===== src/rtl/down_timer_if.sv =====
// Signal bundle for down_timer: load handshake, run controls and timer status.
// The design takes the slave modport; a driver such as a testbench takes the master.
interface down_timer_if #(
  parameter int unsigned WIDTH    = 16,
  parameter int unsigned UNF_BITS = 8
);
  logic                en;
  logic                load_valid;
  logic                load_ready;
  logic [WIDTH-1:0]    load_value;
  logic                load_periodic;
  logic                start;
  logic                stop;
  logic [WIDTH-1:0]    count;
  logic                busy;
  logic                unf;
  logic [UNF_BITS-1:0] unf_total;

  modport slave (
    input  en, load_valid, load_value, load_periodic, start, stop,
    output load_ready, count, busy, unf, unf_total
  );

  modport master (
    output en, load_valid, load_value, load_periodic, start, stop,
    input  load_ready, count, busy, unf, unf_total
  );
endinterface


===== src/rtl/down_timer.sv =====
// Loadable down-counting timer with one-shot or periodic reload, a one-cycle underflow
// strobe and a saturating underflow event counter.
module down_timer #(
  parameter int unsigned WIDTH          = 16,
  parameter int unsigned DEFAULT_RELOAD = 25,
  parameter int unsigned UNF_BITS       = 8
) (
  input logic           clk,
  input logic           rst,
  down_timer_if.slave   bus
);

  typedef enum logic [1:0] {StIdle, StRun, StExpired} state_e;

  state_e              r_state;
  logic [WIDTH-1:0]    r_count;
  logic [WIDTH-1:0]    r_reload;
  logic                r_periodic;
  logic                r_unf;
  logic [UNF_BITS-1:0] r_unf_total;

  logic w_load_ready;
  logic w_load_fire;

  assign w_load_ready = (r_state != StRun);
  assign w_load_fire  = bus.load_valid & w_load_ready;

  always_ff @(posedge clk or posedge rst) begin
    if (rst) begin
      r_state     <= StIdle;
      r_count     <= '0;
      r_reload    <= WIDTH'(DEFAULT_RELOAD);
      r_periodic  <= 1'b0;
      r_unf       <= 1'b0;
      r_unf_total <= '0;
    end else begin
      r_unf <= 1'b0;
      unique case (r_state)
        StIdle, StExpired: begin
          if (w_load_fire) begin
            r_reload   <= bus.load_value;
            r_periodic <= bus.load_periodic;
            r_count    <= bus.load_value;
            r_state    <= StIdle;
          end
          // A same-cycle load takes effect for this start, not the stale reload.
          if (bus.start) begin
            r_count <= w_load_fire ? bus.load_value : r_reload;
            r_state <= StRun;
          end
        end
        StRun: begin
          if (bus.stop) begin
            r_state <= StIdle;
          end else if (bus.en) begin
            if (r_count != '0) begin
              r_count <= r_count - 1'b1;
            end else begin
              r_unf <= 1'b1;
              if (r_unf_total != '1) r_unf_total <= r_unf_total + 1'b1;
              if (r_periodic) r_count <= r_reload;
              else            r_state <= StExpired;
            end
          end
        end
        default: r_state <= StIdle;
      endcase
    end
  end

  assign bus.load_ready = w_load_ready;
  assign bus.busy       = (r_state == StRun);
  assign bus.count      = r_count;
  assign bus.unf        = r_unf;
  assign bus.unf_total  = r_unf_total;

endmodule


===== src/flat_wrapper.sv =====
// flat-port wrapper written by rule: the top's interface ports become plain ports
module down_timer_flat 
#(
  parameter int unsigned WIDTH          = 16,
  parameter int unsigned DEFAULT_RELOAD = 25,
  parameter int unsigned UNF_BITS       = 8
)
  (clk, rst, bus_en, bus_load_valid, bus_load_value, bus_load_periodic, bus_start, bus_stop, bus_load_ready, bus_count, bus_busy, bus_unf, bus_unf_total);
  down_timer_if #(.WIDTH(WIDTH), .UNF_BITS(UNF_BITS)) bus_i ();
  input logic clk;
  input logic rst;
  input wire logic [$bits(bus_i.en)-1:0] bus_en;
  input wire logic [$bits(bus_i.load_valid)-1:0] bus_load_valid;
  input wire logic [$bits(bus_i.load_value)-1:0] bus_load_value;
  input wire logic [$bits(bus_i.load_periodic)-1:0] bus_load_periodic;
  input wire logic [$bits(bus_i.start)-1:0] bus_start;
  input wire logic [$bits(bus_i.stop)-1:0] bus_stop;
  output wire logic [$bits(bus_i.load_ready)-1:0] bus_load_ready;
  output wire logic [$bits(bus_i.count)-1:0] bus_count;
  output wire logic [$bits(bus_i.busy)-1:0] bus_busy;
  output wire logic [$bits(bus_i.unf)-1:0] bus_unf;
  output wire logic [$bits(bus_i.unf_total)-1:0] bus_unf_total;
  assign bus_i.en = bus_en;
  assign bus_i.load_valid = bus_load_valid;
  assign bus_i.load_value = bus_load_value;
  assign bus_i.load_periodic = bus_load_periodic;
  assign bus_i.start = bus_start;
  assign bus_i.stop = bus_stop;
  assign bus_load_ready = bus_i.load_ready;
  assign bus_count = bus_i.count;
  assign bus_busy = bus_i.busy;
  assign bus_unf = bus_i.unf;
  assign bus_unf_total = bus_i.unf_total;
  down_timer #(.WIDTH(WIDTH), .DEFAULT_RELOAD(DEFAULT_RELOAD), .UNF_BITS(UNF_BITS)) u_core (.clk(clk), .rst(rst), .bus(bus_i));
endmodule

===== config.mk =====
export PLATFORM = asap7
export DESIGN_NAME = down_timer_flat
export DESIGN_NICKNAME = d
export VERILOG_FILES = /design/src/rtl/down_timer_if.sv /design/src/rtl/down_timer.sv /design/src/flat_wrapper.sv
export SDC_FILE = /design/constraint.sdc
export NUM_CORES = 1
export LEC_CHECK = 0
export BUFFER_PORTS_ARGS = -buffer_cell BUFx2_ASAP7_75t_R
export CAP_MARGIN = 20
export CORE_ASPECT_RATIO = 1.2
export CORE_MARGIN = 2.5
export CORE_UTILIZATION = 50
export CORNER = TC
export DETAILED_ROUTE_END_ITERATION = 10
export GPL_ROUTABILITY_DRIVEN = 0
export PLACE_DENSITY_LB_ADDON = 0.05
export SLEW_MARGIN = 30
export SYNTH_ARGS = -nofsm -noshare
export SYNTH_HDL_FRONTEND = slang
export SYNTH_SLANG_ARGS = --single-unit

===== constraint.sdc =====
# times in ps, capacitances in fF
create_clock -name clk -period 430 [get_ports clk]
set_input_delay 43 -clock clk [delete_from_list [all_inputs] [get_ports clk]]
set_output_delay 43 -clock clk [all_outputs]
set_load 1 [all_outputs]

===== asap7_excerpts/config.mk =====
# Some lines of asap7/config.mk
# A value set with ?= is a default, which the design's own settings replace.
export DONT_USE_CELLS          = *x1p*_ASAP7* *xp*_ASAP7*
export DONT_USE_CELLS          += SDF* ICG*
export IO_PLACER_H             ?= M4
export IO_PLACER_V             ?= M5
export PLACE_DENSITY ?= 0.60
export MIN_ROUTING_LAYER       ?= M2
export MIN_CLK_ROUTING_LAYER   ?= M4
export MAX_ROUTING_LAYER       ?= M7

===== asap7_excerpts/tech.lef =====
# Some lines of asap7/lef/asap7_tech_1x_201209.lef
LAYER M2
  TYPE ROUTING ;
  DIRECTION HORIZONTAL ;
  WIDTH 0.018 ;
  PITCH 0.045 0.036 ;
END M2
LAYER M3
  TYPE ROUTING ;
  DIRECTION VERTICAL ;
  PITCH 0.036 ;
  WIDTH 0.018 ;
END M3
LAYER M4
  TYPE ROUTING ;
  DIRECTION HORIZONTAL ;
  PITCH 0.048 ;
  WIDTH 0.024 ;
END M4
LAYER M5
  TYPE ROUTING ;
  DIRECTION VERTICAL ;
  PITCH 0.048 ;
  WIDTH 0.024 ;
END M5
LAYER M6
  TYPE ROUTING ;
  DIRECTION HORIZONTAL ;
  PITCH 0.064 ;
  WIDTH 0.032 ;
END M6
LAYER M7
  TYPE ROUTING ;
  DIRECTION VERTICAL ;
  PITCH 0.064 ;
  WIDTH 0.032 ;
  TYPE ROUTING ;
  DIRECTION VERTICAL ;
END M7
# Some lines of asap7/lef/asap7sc7p5t_28_R_1x_220121a.lef
SITE asap7sc7p5t
  CLASS CORE ;
  SIZE 0.054 BY 0.270 ;
END asap7sc7p5t

===== asap7_excerpts/setRC.tcl =====
# Some lines of asap7/setRC.tcl
# Resistance in kohm and capacitance in fF, per um of wire. Final timing uses extracted values instead.
set_layer_rc -layer M2 -resistance 4.62311E-02 -capacitance 1.84542E-01
set_layer_rc -layer M3 -resistance 3.63251E-02 -capacitance 1.53955E-01
set_layer_rc -layer M4 -resistance 2.03083E-02 -capacitance 1.89434E-01
set_layer_rc -layer M5 -resistance 1.93005E-02 -capacitance 1.71593E-01
set_layer_rc -layer M6 -resistance 1.18619E-02 -capacitance 1.76146E-01
set_layer_rc -layer M7 -resistance 1.25311E-02 -capacitance 1.47030E-01
set_wire_rc -signal -resistance 3.23151E-02 -capacitance 1.73323E-01
set_wire_rc -clock -resistance 5.13971E-02 -capacitance 1.44549E-01

===== asap7_excerpts/cells.lib =====
/* Parts of the Liberty data used for synthesis and timing (excerpt, values as in the source). It
   holds, for a selection of cell families, the type with the most total area after synthesis (run
   1). Some cells of the worst setup path after layout (run 1) are included. Some of that path's
   arcs have their delay table, with only the index points near the path's slews and loads. Where
   several tables fit an arc's edges, the slowest sets its delay; tables that set no delay on this
   path are left out. All files have the units and conditions of the first. Everything else is left
   out. */
/* asap7/lib/NLDM/asap7sc7p5t_AO_RVT_TT_nldm_211120.lib.gz */
library (asap7sc7p5t_AO_RVT_TT_nldm_211120) {
  delay_model : table_lookup;
  capacitive_load_unit (1,ff);
  leakage_power_unit : "1pW";
  time_unit : "1ps";
  voltage_unit : "1V";
  nom_temperature : 25;
  nom_voltage : 0.7;
  operating_conditions (PVT_0P7V_25C) {
    process : 1;
    temperature : 25;
    voltage : 0.7;
  }
  cell (AO21x1_ASAP7_75t_R) {
    area : 0.08748;
    leakage_power () {
      value : 121.333;
    }
    pin (Y) {
      direction : output;
      function : "(A1 * A2) + (B)";
    }
    pin (A1) {
      direction : input;
      capacitance : 0.556025;
    }
    pin (A2) {
      direction : input;
      capacitance : 0.57002;
    }
    pin (B) {
      direction : input;
      capacitance : 0.570737;
    }
  }
}
/* asap7/lib/NLDM/asap7sc7p5t_INVBUF_RVT_TT_nldm_220122.lib.gz */
library (asap7sc7p5t_INVBUF_RVT_TT_nldm_211120) {
  lu_table_template (delay_template_7x7_x1) {
    variable_1 : input_net_transition;
    variable_2 : total_output_net_capacitance;
  }
  cell (INVx1_ASAP7_75t_R) {
    area : 0.04374;
    leakage_power () {
      value : 51.1588;
    }
    pin (Y) {
      direction : output;
      function : "!A";
    }
    pin (A) {
      direction : input;
      capacitance : 0.619928;
    }
  }
  cell (INVx2_ASAP7_75t_R) {
    area : 0.05832;
    pin (Y) {
      direction : output;
      function : "!A";
      timing () {
        related_pin : "A";
        timing_sense : negative_unate;
        timing_type : combinational;
        cell_fall (delay_template_7x7_x1) {
          index_1 ("20, 40, 80, 160");
          index_2 ("2.88, 5.76");
          values ( \
            "12.9774, 18.1067", \
            "17.2747, 24.2315", \
            "22.9061, 32.6405", \
            "30.1373, 43.4081" \
          );
        }
      }
    }
    pin (A) {
      direction : input;
      capacitance : 1.19281;
    }
  }
}
/* asap7/lib/NLDM/asap7sc7p5t_SEQ_RVT_TT_nldm_220123.lib */
library (asap7sc7p5t_SEQ_RVT_TT_nldm_220123) {
  lu_table_template (delay_template_7x7) {
    variable_1 : input_net_transition;
    variable_2 : total_output_net_capacitance;
  }
  cell (DFFASRHQNx1_ASAP7_75t_R) {
    area : 0.37908;
    leakage_power () {
      value : 288.555;
    }
    pin (QN) {
      direction : output;
      function : "IQN";
      timing () {
        related_pin : "CLK";
        timing_sense : non_unate;
        timing_type : rising_edge;
        cell_rise (delay_template_7x7) {
          index_1 ("20, 40");
          index_2 ("2.88, 5.76");
          values ( \
            "70.0939, 84.197", \
            "75.668, 89.7751" \
          );
        }
      }
    }
    pin (CLK) {
      direction : input;
      capacitance : 0.462899;
    }
    pin (D) {
      direction : input;
      capacitance : 0.561679;
    }
    pin (RESETN) {
      direction : input;
      capacitance : 0.73979;
    }
    pin (SETN) {
      direction : input;
      capacitance : 1.07945;
    }
    ff (IQN,IQNN) {
      clear : "!SETN";
      clocked_on : "CLK";
      next_state : "!D";
      preset : "!RESETN";
    }
  }
}
/* asap7/lib/NLDM/asap7sc7p5t_SIMPLE_RVT_TT_nldm_211120.lib.gz */
library (asap7sc7p5t_SIMPLE_RVT_TT_nldm_211120) {
  lu_table_template (delay_template_7x7_x1) {
    variable_1 : input_net_transition;
    variable_2 : total_output_net_capacitance;
  }
  cell (AND4x1_ASAP7_75t_R) {
    area : 0.10206;
    pin (Y) {
      direction : output;
      function : "(A * B * C * D)";
      timing () {
        related_pin : "A";
        timing_sense : positive_unate;
        timing_type : combinational;
        cell_rise (delay_template_7x7_x1) {
          index_1 ("40, 80, 160, 320");
          index_2 ("5.76, 11.52, 23.04");
          values ( \
            "58.8428, 82.0134, 127.564", \
            "66.5194, 89.9489, 135.52", \
            "77.1649, 100.572, 146.763", \
            "92.7084, 116.077, 162.231" \
          );
        }
      }
    }
    pin (A) {
      direction : input;
      capacitance : 0.59462;
    }
    pin (B) {
      direction : input;
      capacitance : 0.552521;
    }
    pin (C) {
      direction : input;
      capacitance : 0.549304;
    }
    pin (D) {
      direction : input;
      capacitance : 0.567779;
    }
  }
  cell (OR4x1_ASAP7_75t_R) {
    area : 0.10206;
    pin (Y) {
      direction : output;
      function : "(A) + (B) + (C) + (D)";
      timing () {
        related_pin : "D";
        timing_sense : positive_unate;
        timing_type : combinational;
        cell_fall (delay_template_7x7_x1) {
          index_1 ("20, 40");
          index_2 ("0.72, 1.44");
          values ( \
            "39.549, 43.6281", \
            "42.9612, 47.0284" \
          );
        }
      }
    }
    pin (A) {
      direction : input;
      capacitance : 0.596175;
    }
    pin (B) {
      direction : input;
      capacitance : 0.551855;
    }
    pin (C) {
      direction : input;
      capacitance : 0.547777;
    }
    pin (D) {
      direction : input;
      capacitance : 0.567232;
    }
  }
  cell (XNOR2x2_ASAP7_75t_R) {
    area : 0.16038;
    leakage_power () {
      value : 236.537;
    }
    pin (Y) {
      direction : output;
      function : "(A * B) + (!A * !B)";
      timing () {
        related_pin : "B";
        timing_sense : negative_unate;
        timing_type : combinational;
        when : "!A";
        cell_rise (delay_template_7x7_x1) {
          index_1 ("5, 10, 20");
          index_2 ("1.44, 2.88");
          values ( \
            "28.2009, 31.5034", \
            "29.7374, 33.0178", \
            "32.7222, 36.0274" \
          );
        }
      }
    }
    pin (A) {
      direction : input;
      capacitance : 0.972655;
    }
    pin (B) {
      direction : input;
      capacitance : 0.940348;
    }
  }
}

# Cells and area after synthesis (run 1), for the excerpt's cell types
[synth_cells_by_type] lib_cell="DFFASRHQNx1" count=44 total_area_um2=16.680
[synth_cells_by_type] lib_cell="AO21x1" count=34 total_area_um2=2.974
[synth_cells_by_type] lib_cell="INVx1" count=53 total_area_um2=2.318
[synth_cells_by_type] lib_cell="XNOR2x2" count=14 total_area_um2=2.245
[synth_cells_by_type] lib_cell="AND4x1" count=8 total_area_um2=0.816
[synth_cells_by_type] lib_cell="OR4x1" count=3 total_area_um2=0.306
[synth_cells_by_type] lib_cell="INVx2" count=1 total_area_um2=0.058
[synth_cells_by_type] lib_cell="other types (23)" count=126 total_area_um2=13.049
[synth_cells_by_type] lib_cell="total" count=283 total_area_um2=38.447

# Slew, load and delay along the final worst setup path (run 1)
# Loads are pin plus wire capacitance. Wire resistance can move a delay away from a plain table lookup.
[layout_launch] path_kind="register to register" launch_clk_at_ps=54.1
[layout_arcs] lib_cell="DFFASRHQNx1" pins="CLK -> QN" edge_in_out="rise -> rise" wire_delay_in_ps=0.0 in_slew_ps=37.9 fanout=6 output_load_fF=4.69 cell_delay_ps=83.7 t_out_ps=137.8
[layout_arcs] lib_cell="AND4x1" pins="A -> Y" edge_in_out="rise -> rise" wire_delay_in_ps=0.2 in_slew_ps=56.9 fanout=13 output_load_fF=10.30 cell_delay_ps=79.5 t_out_ps=217.5
[layout_arcs] lib_cell="AND4x1" pins="A -> Y" edge_in_out="rise -> rise" wire_delay_in_ps=1.6 in_slew_ps=101.6 fanout=8 output_load_fF=7.82 cell_delay_ps=77.4 t_out_ps=296.4
[layout_arcs] lib_cell="INVx2" pins="A -> Y" edge_in_out="rise -> fall" wire_delay_in_ps=0.6 in_slew_ps=79.0 fanout=6 output_load_fF=4.34 cell_delay_ps=27.5 t_out_ps=324.5
[layout_arcs] lib_cell="OR4x1" pins="D -> Y" edge_in_out="fall -> fall" wire_delay_in_ps=0.3 in_slew_ps=33.9 fanout=1 output_load_fF=0.98 cell_delay_ps=43.4 t_out_ps=368.2
[layout_arcs] lib_cell="XNOR2x2" pins="B -> Y" edge_in_out="fall -> rise" wire_delay_in_ps=0.1 in_slew_ps=16.2 fanout=1 output_load_fF=0.74 cell_delay_ps=30.0 t_out_ps=398.2
[layout_capture] t_arrival_ps=398.3 required_time_ps=469.3 slack_ps=71.1

==> results of run 1 <==
cell families after synthesis:
| group | count (synthesis) | share of synthesized area [%] |
|---|---|---|
| DFF | 44 | 43.4 |
| xor gates and xnor gates | 16 | 6.75 |
| and+or+nand+nor | 75 | 18.3 |
| other | 1 | 0.114 |
| AOI/OAI and AO/OA | 79 | 22.6 |
| buffers and inverters | 68 | 8.87 |
metal layers:
| layer | vias up | track usage [%] | wire [um] |
|---|---|---|---|
| M6 | 0 | 0 | 0 |
| M2 | 1626 | 12.6 | 328 |
| M3 | 185 | 9.94 | 391 |
| M1 | 1107 | - | - |
| M4 | 38 | 2.25 | 95 |
| M5 | 0 | 1.92 | 42 |
| M7 | - | 0 | 0 |
area by class of cell:
type                            instances  area (um2)  area share [%]
Multi-Input combinational cell        170        18.3            39.7
Sequential cell                        44        16.7            36.2
Timing Repair Buffer                   53        3.89            8.44
Inverter                               54        2.39            5.18
Tap cell                               68        1.98            4.30
Tie cell                               44        1.92            4.17
Clock buffer                            8       0.948            2.05
worst paths after layout:
kind                                      endpoint  slack, ps  depth (start not counted)
setup / recovery           u_core.bus.unf_total[6]         71                          5
hold / removal                   u_core.r_state[0]          8                          2
setup reg to reg           u_core.bus.unf_total[6]         71                          5
hold reg to reg            u_core.bus.unf_total[7]         57                          1
max in group asynchronous       u_core.r_reload[0]        315                          2
min in group asynchronous      u_core.bus.count[5]         29                          2
Yosys cell counts (8+ instances only):
cell         count
AND2x2          11
AND3x1          22
AND4x1           8
AO21x1          34
BUFx2           13
DFFASRHQNx1     44
INVx1           53
NAND2x1         10
OA21x2          14
OA222x2          8
XNOR2x2         14
per-stage QoR:
stage,hold WS [ps],area (um2)
after floorplan,51.4,40.3
after global placement,59.7,45.0
after detailed placement,59.8,45.0
after CTS,0.978,46.0
after global routing,4.87,46.1
final,7.92,46.1
flip-flops by register name, summed over array words and instances, names as in the netlist:
signal	cells
u_core.bus.count	16
u_core.bus.unf	1
u_core.bus.unf_total	8
u_core.r_periodic	1
u_core.r_reload	16
u_core.r_state	2
power groups by stage:
stage	registers [mW]	clock network, mW	logic (mW)
2_1_floorplan	0.170	0	0.140
3_3_place_gp	0.177	0	0.175
3_5_place_dp	0.178	0	0.176
4_1_cts	0.174	0.0788	0.176
5_1_grt	0.177	0.0821	0.185
6_report	0.174	0.0776	0.175
worst reg2reg max path: cells and delay by family (launching register included):
family                 cells  stage delay, ps
flip-flops                 1              84
AND/OR/NAND/NOR            3             202
buffers and inverters      1              28
XOR/XNOR                   1              30
==> results.py, run 1 <==
metrics = {
    "outcome": {
        "status": "finished clean",
    },
    "die": {
        "core_um2": 72.9,
        "io_pins": 50,
        "die_x_um": 13.0,
        "fp.dieH_um": 14.6,
        "initial_core_util_pct": 52.8,
        "core.rowCount": 34,
        "die-area_um2": 190,
    },
    "run": {
        "max_cap_viol_count": 0,
    },
    "synthesis": {
        "synth_seq_area_share_pct": 43.4,
        "yosysTopAreaCell": "DFFASRHQNx1",
        "synth_top_cell_area_share_pct": 43.4,
        "ys.flop_type": "DFFASRHQNx1",
        "syn-instance-count": 283,
        "syn_area_um2": 38.4,
        "async_reset_ff_share_pct": 100,
        "ys_top_cells_by_area": "DFFASRHQNx1 43%, AO21x1 7.7%, INVx1 6.0%",
        "yosysWarningCount": 1,
        "synth_cell_types": 30,
        "syn_area_per_cell_um2": 0.136,
        "synth_seq_cells": 44,
    },
    "timing": {
        "worstMarginPinSlew_ps": 200,
        "slew_headroom_pct": 37.4,
        "maxSlewViolCount": 0,
        "period_share_pct": 83.5,
        "rsz0062_at_grt": "false",
        "finalCriticalPeriod_ps": 359,
        "finalSetupTns_ps": 0,
        "finClkSkew_ps": 5.65,
        "hold_violations": 0,
        "setup_viol": 0,
        "fmax_ghz": 2.79,
        "timing.final.ws_setup_ps": 71.1,
    },
    "global_route": {
        "grt_pass1_wl_um": 1360,
        "grt_pass1_vias": 2606,
        "overflow": 0,
        "grt_max_degree": 45,
        "grt_usage_pct": 5.45,
    },
    "route": {
        "antenna_left": 0,
        "vias_per_cell": 6.70,
        "drc": 0,
        "routedWlPerCell_um": 1.95,
        "via_count": 2956,
        "drt_iter0_markers": 124,
        "drtPass1Iterations": 4,
        "wl_um": 859,
    },
    "setup_path": {
        "arrival_ps": 398,
        "critPathCaptureType": "flip-flop",
        "critPathMostFrequentCell": "AND4x1",
        "required_ps": 469,
        "crit_fanout": 13,
        "cpMaxStageDelayCell": "DFFASRHQNx1",
        "crit_start": "u_core.bus.count[0]",
        "cp_slowest_stage_delay_ps": 84,
        "path_delay_family": "simple AND/OR/NAND/NOR gates",
        "r2r_start": "u_core.bus.count[0]",
        "worst_setup_path_start_kind": "flip-flop",
        "path_class": "flip-flop to flip-flop",
        "cp_num_buf_inv": 1,
        "crit_chain": "AND4x1, AND4x1, INVx2, OR4x1, XNOR2x2",
    },
    "power_and_ir_drop": {
        "combinationalPowerShare_pct": 41.0,
        "clkPwrFrac_pct": 18.2,
        "p_leak_nw": 28.4,
        "fin_total_pwr_uw": 427,
        "p_int_uw": 273,
        "powerDensity_nw_per_um2": 9250,
        "power_frac_seq_pct": 40.8,
        "switching_share_pct": 36.0,
        "p_switching_uw": 153,
        "peakVddDrop_mv": 1.80,
    },
    "worst_hold_path": {
        "min_from": "bus_start",
        "hold_class": "input pin to flip-flop",
    },
    "cts": {
        "holdBufCountCts": 0,
        "cts_max_level": 2,
        "cts_root_buf": "BUFx2",
        "cts_tree": "done",
        "cts.path.max_buffers": 2,
        "cts_buffers": 5,
        "cts_sinks": 44,
        "postCtsSetupBuffers": 0,
        "cts_resized": 0,
        "worst_skew_pair.late_latency_ps": 56,
        "path_clk_slew_ps": 38,
    },
    "final_layout": {
        "fillers": 415,
        "mostFrequentLayoutCells": "56 x BUFx2, 52 x INVx1, 44 x DFFASRHQNx1, 44 x TIEHIx1, 34 x AO21x1",
        "nNetsFinal": 395,
        "final_util_pct": 63.3,
        "diodes": 0,
        "final_cells": 441,
        "syn_to_final_growth_pct": 20.0,
        "layout-drive-gt1-share_pct": 30.8,
        "final_common_cell": "BUFx2",
    },
    "placed_design": {
        "portBuffers": 49,
        "place_ws_ps": 77.5,
        "dpl.hpwl_um": 666,
        "dp_cells": 431,
    },
}
Note: power is estimated with default switching activity, not from simulation.
==> run 2, diff against run 1 <==
==> constraint.sdc (replaced) <==
# times in ps, capacitances in fF
create_clock -name clk -period 340 [get_ports clk]
set_input_delay 34 -clock clk [delete_from_list [all_inputs] [get_ports clk]]
set_output_delay 34 -clock clk [all_outputs]
set_load 1 [all_outputs]
==> run 2 against run 1 <==
- critical path type unchanged
- combinational power increased by 46%
- die area stayed put
- utilization increased by 1.5 points
- worst hold slack worse by 4.8 ps
- via count hardly changed
- final area is 2.3% higher
==> results.py, run 2 (synthesis results as in run 1) <==
metrics = {
    "die": {
        "io_pins": 50,
        "fp.dieH_um": 14.6,
        "die-area_um2": 190,
        "core.rowCount": 34,
        "initial_core_util_pct": 52.8,
        "die_x_um": 13.0,
        "core_um2": 72.9,
    },
    "route": {
        "wl_um": 859,
        "drtPass1Iterations": 4,
        "m2_length_um": 322,
        "routedWlPerCell_um": 1.88,
        "drc": 0,
        "antenna_left": 0,
        "vias_per_cell": 6.49,
        "dr_wl_m3_um": 378,
        "drt_iter0_markers": 119,
        "via_count": 2958,
        "m4_length_um": 110,
    },
    "final_layout": {
        "mostFrequentLayoutCells": "59 x BUFx2, 52 x INVx1, 44 x DFFASRHQNx1, 44 x TIEHIx1, 34 x AO21x1",
        "layout-drive-gt1-share_pct": 33.5,
        "final_util_pct": 64.8,
        "syn_to_final_growth_pct": 22.8,
        "fillers": 429,
        "nNetsFinal": 411,
        "final_common_cell": "BUFx2",
        "fin_area_um2": 47.2,
        "multiInputGateArea_um2": 18.3,
        "diodes": 0,
        "register_area_um2": 16.7,
    },
    "timing": {
        "fmax_ghz": 3.06,
        "slew_headroom_pct": 56.0,
        "period_share_pct": 96.2,
        "rsz0062_at_grt": "false",
        "maxSlewViolCount": 0,
        "finClkSkew_ps": 5.32,
        "worstMarginPinSlew_ps": 141,
        "finalSetupTns_ps": 0,
        "hold_violations": 0,
        "setup_viol": 0,
        "finalCriticalPeriod_ps": 327,
    },
    "power_and_ir_drop": {
        "p_leak_nw": 29.7,
        "powerDensity_nw_per_um2": 11400,
        "peakVddDrop_mv": 2.38,
    },
    "global_route": {
        "grt_pass1_vias": 2668,
        "grt_max_degree": 27,
        "overflow": 0,
        "grt_usage_pct": 5.47,
        "grt_pass1_wl_um": 1350,
    },
    "setup_path": {
        "critPathCaptureType": "flip-flop",
        "cp_num_buf_inv": 1,
        "path_delay_family": "simple AND/OR/NAND/NOR gates",
        "crit_start": "u_core.bus.count[2]",
        "path_class": "flip-flop to flip-flop",
        "arrival_ps": 379,
        "crit_fanout": 13,
        "cp_slowest_stage_delay_ps": 75,
        "crit_chain": "AND4x1, AND5x1, OAI21x1, BUFx3, OA21x2, AO22x1",
        "worst_setup_path_start_kind": "flip-flop",
        "r2r_start": "u_core.bus.count[2]",
        "cpMaxStageDelayCell": "DFFASRHQNx1",
        "required_ps": 392,
    },
    "cts": {
        "cts_root_buf": "BUFx2",
        "cts_buffers": 5,
        "postCtsSetupBuffers": 0,
        "cts_tree": "done",
        "path_clk_slew_ps": 38,
        "worst_skew_pair.late_latency_ps": 54,
        "cts_sinks": 44,
        "cts_max_level": 2,
        "cts.path.max_buffers": 2,
    },
    "placed_design": {
        "dpl.hpwl_um": 689,
        "portBuffers": 49,
        "dpl-instance-area_um2": 46.3,
    },
    "worst_hold_path": {
        "min_from": "bus_load_value[13]",
        "hold_class": "input pin to flip-flop",
    },
    "outcome": {
        "status": "finished clean",
    },
    "run": {
        "max_cap_viol_count": 0,
    },
}
[run 2: worst min-delay path, cell delays in order]
cell,delay [ps]
BUFx2,17
OAI22x1,16
OAI22x1,10
[run 2: where the power goes]
group | internal [mW] | switching, mW | leakage, nW
Combinational | 0.135 | 0.122 | 21.4
Clock | 0.0302 | 0.0460 | 0.716
Sequential | 0.178 | 0.0273 | 7.59
[run 2: path summary, 6_finish.rpt]
path	cells after the start	slack (ps)	endpoint
setup / recovery	6	13	u_core.bus.count[11]
hold reg to reg	1	58	u_core.bus.unf_total[7]
hold / removal	3	3	u_core.bus.count[13]
min in group asynchronous	3	10	u_core.r_reload[2]
setup reg to reg	6	13	u_core.bus.count[11]
max in group asynchronous	4	239	u_core.bus.count[15]
[run 2: timing repair]
item,in CTS,in global routing
setup endpoints to repair,0,0
gates resized for setup,0,0
hold buffers,4,0
hold endpoints to repair,18,0
[run 2: area by class of cell]
cell class / instances / share of cell area (%)
tie: 44 / 4.08
timing repair buffer: 69 / 11.2
sequential: 44 / 35.3
inverter: 54 / 5.07
multi-input combinational: 170 / 38.8
tap: 68 / 4.20
clock buffer: 7 / 1.36
[run 2: metal layers]
metal	part of all wire, %	vias up	global-route usage [%]
M1	-	1138	-
M5	5.6	0	2.04
M2	37	1562	12.6
M6	0	0	0
M7	0	-	0
M3	44	220	10.0
M4	13	38	2.19
[run 2: metrics by stage]
step / worst slack, ps / cells / hold slack, ps / total power [mW]
after global placement: 24.1 / 445 / 57.6 / 0.464
after detailed placement: 20.2 / 445 / 57.2 / 0.466
final: 12.9 / 456 / 3.16 / 0.538
after floorplan: 48.1 / 326 / 42.4 / 0.392
after global routing: 5.58 / 456 / 0.798 / 0.559
after CTS: 15.6 / 456 / 1.82 / 0.541
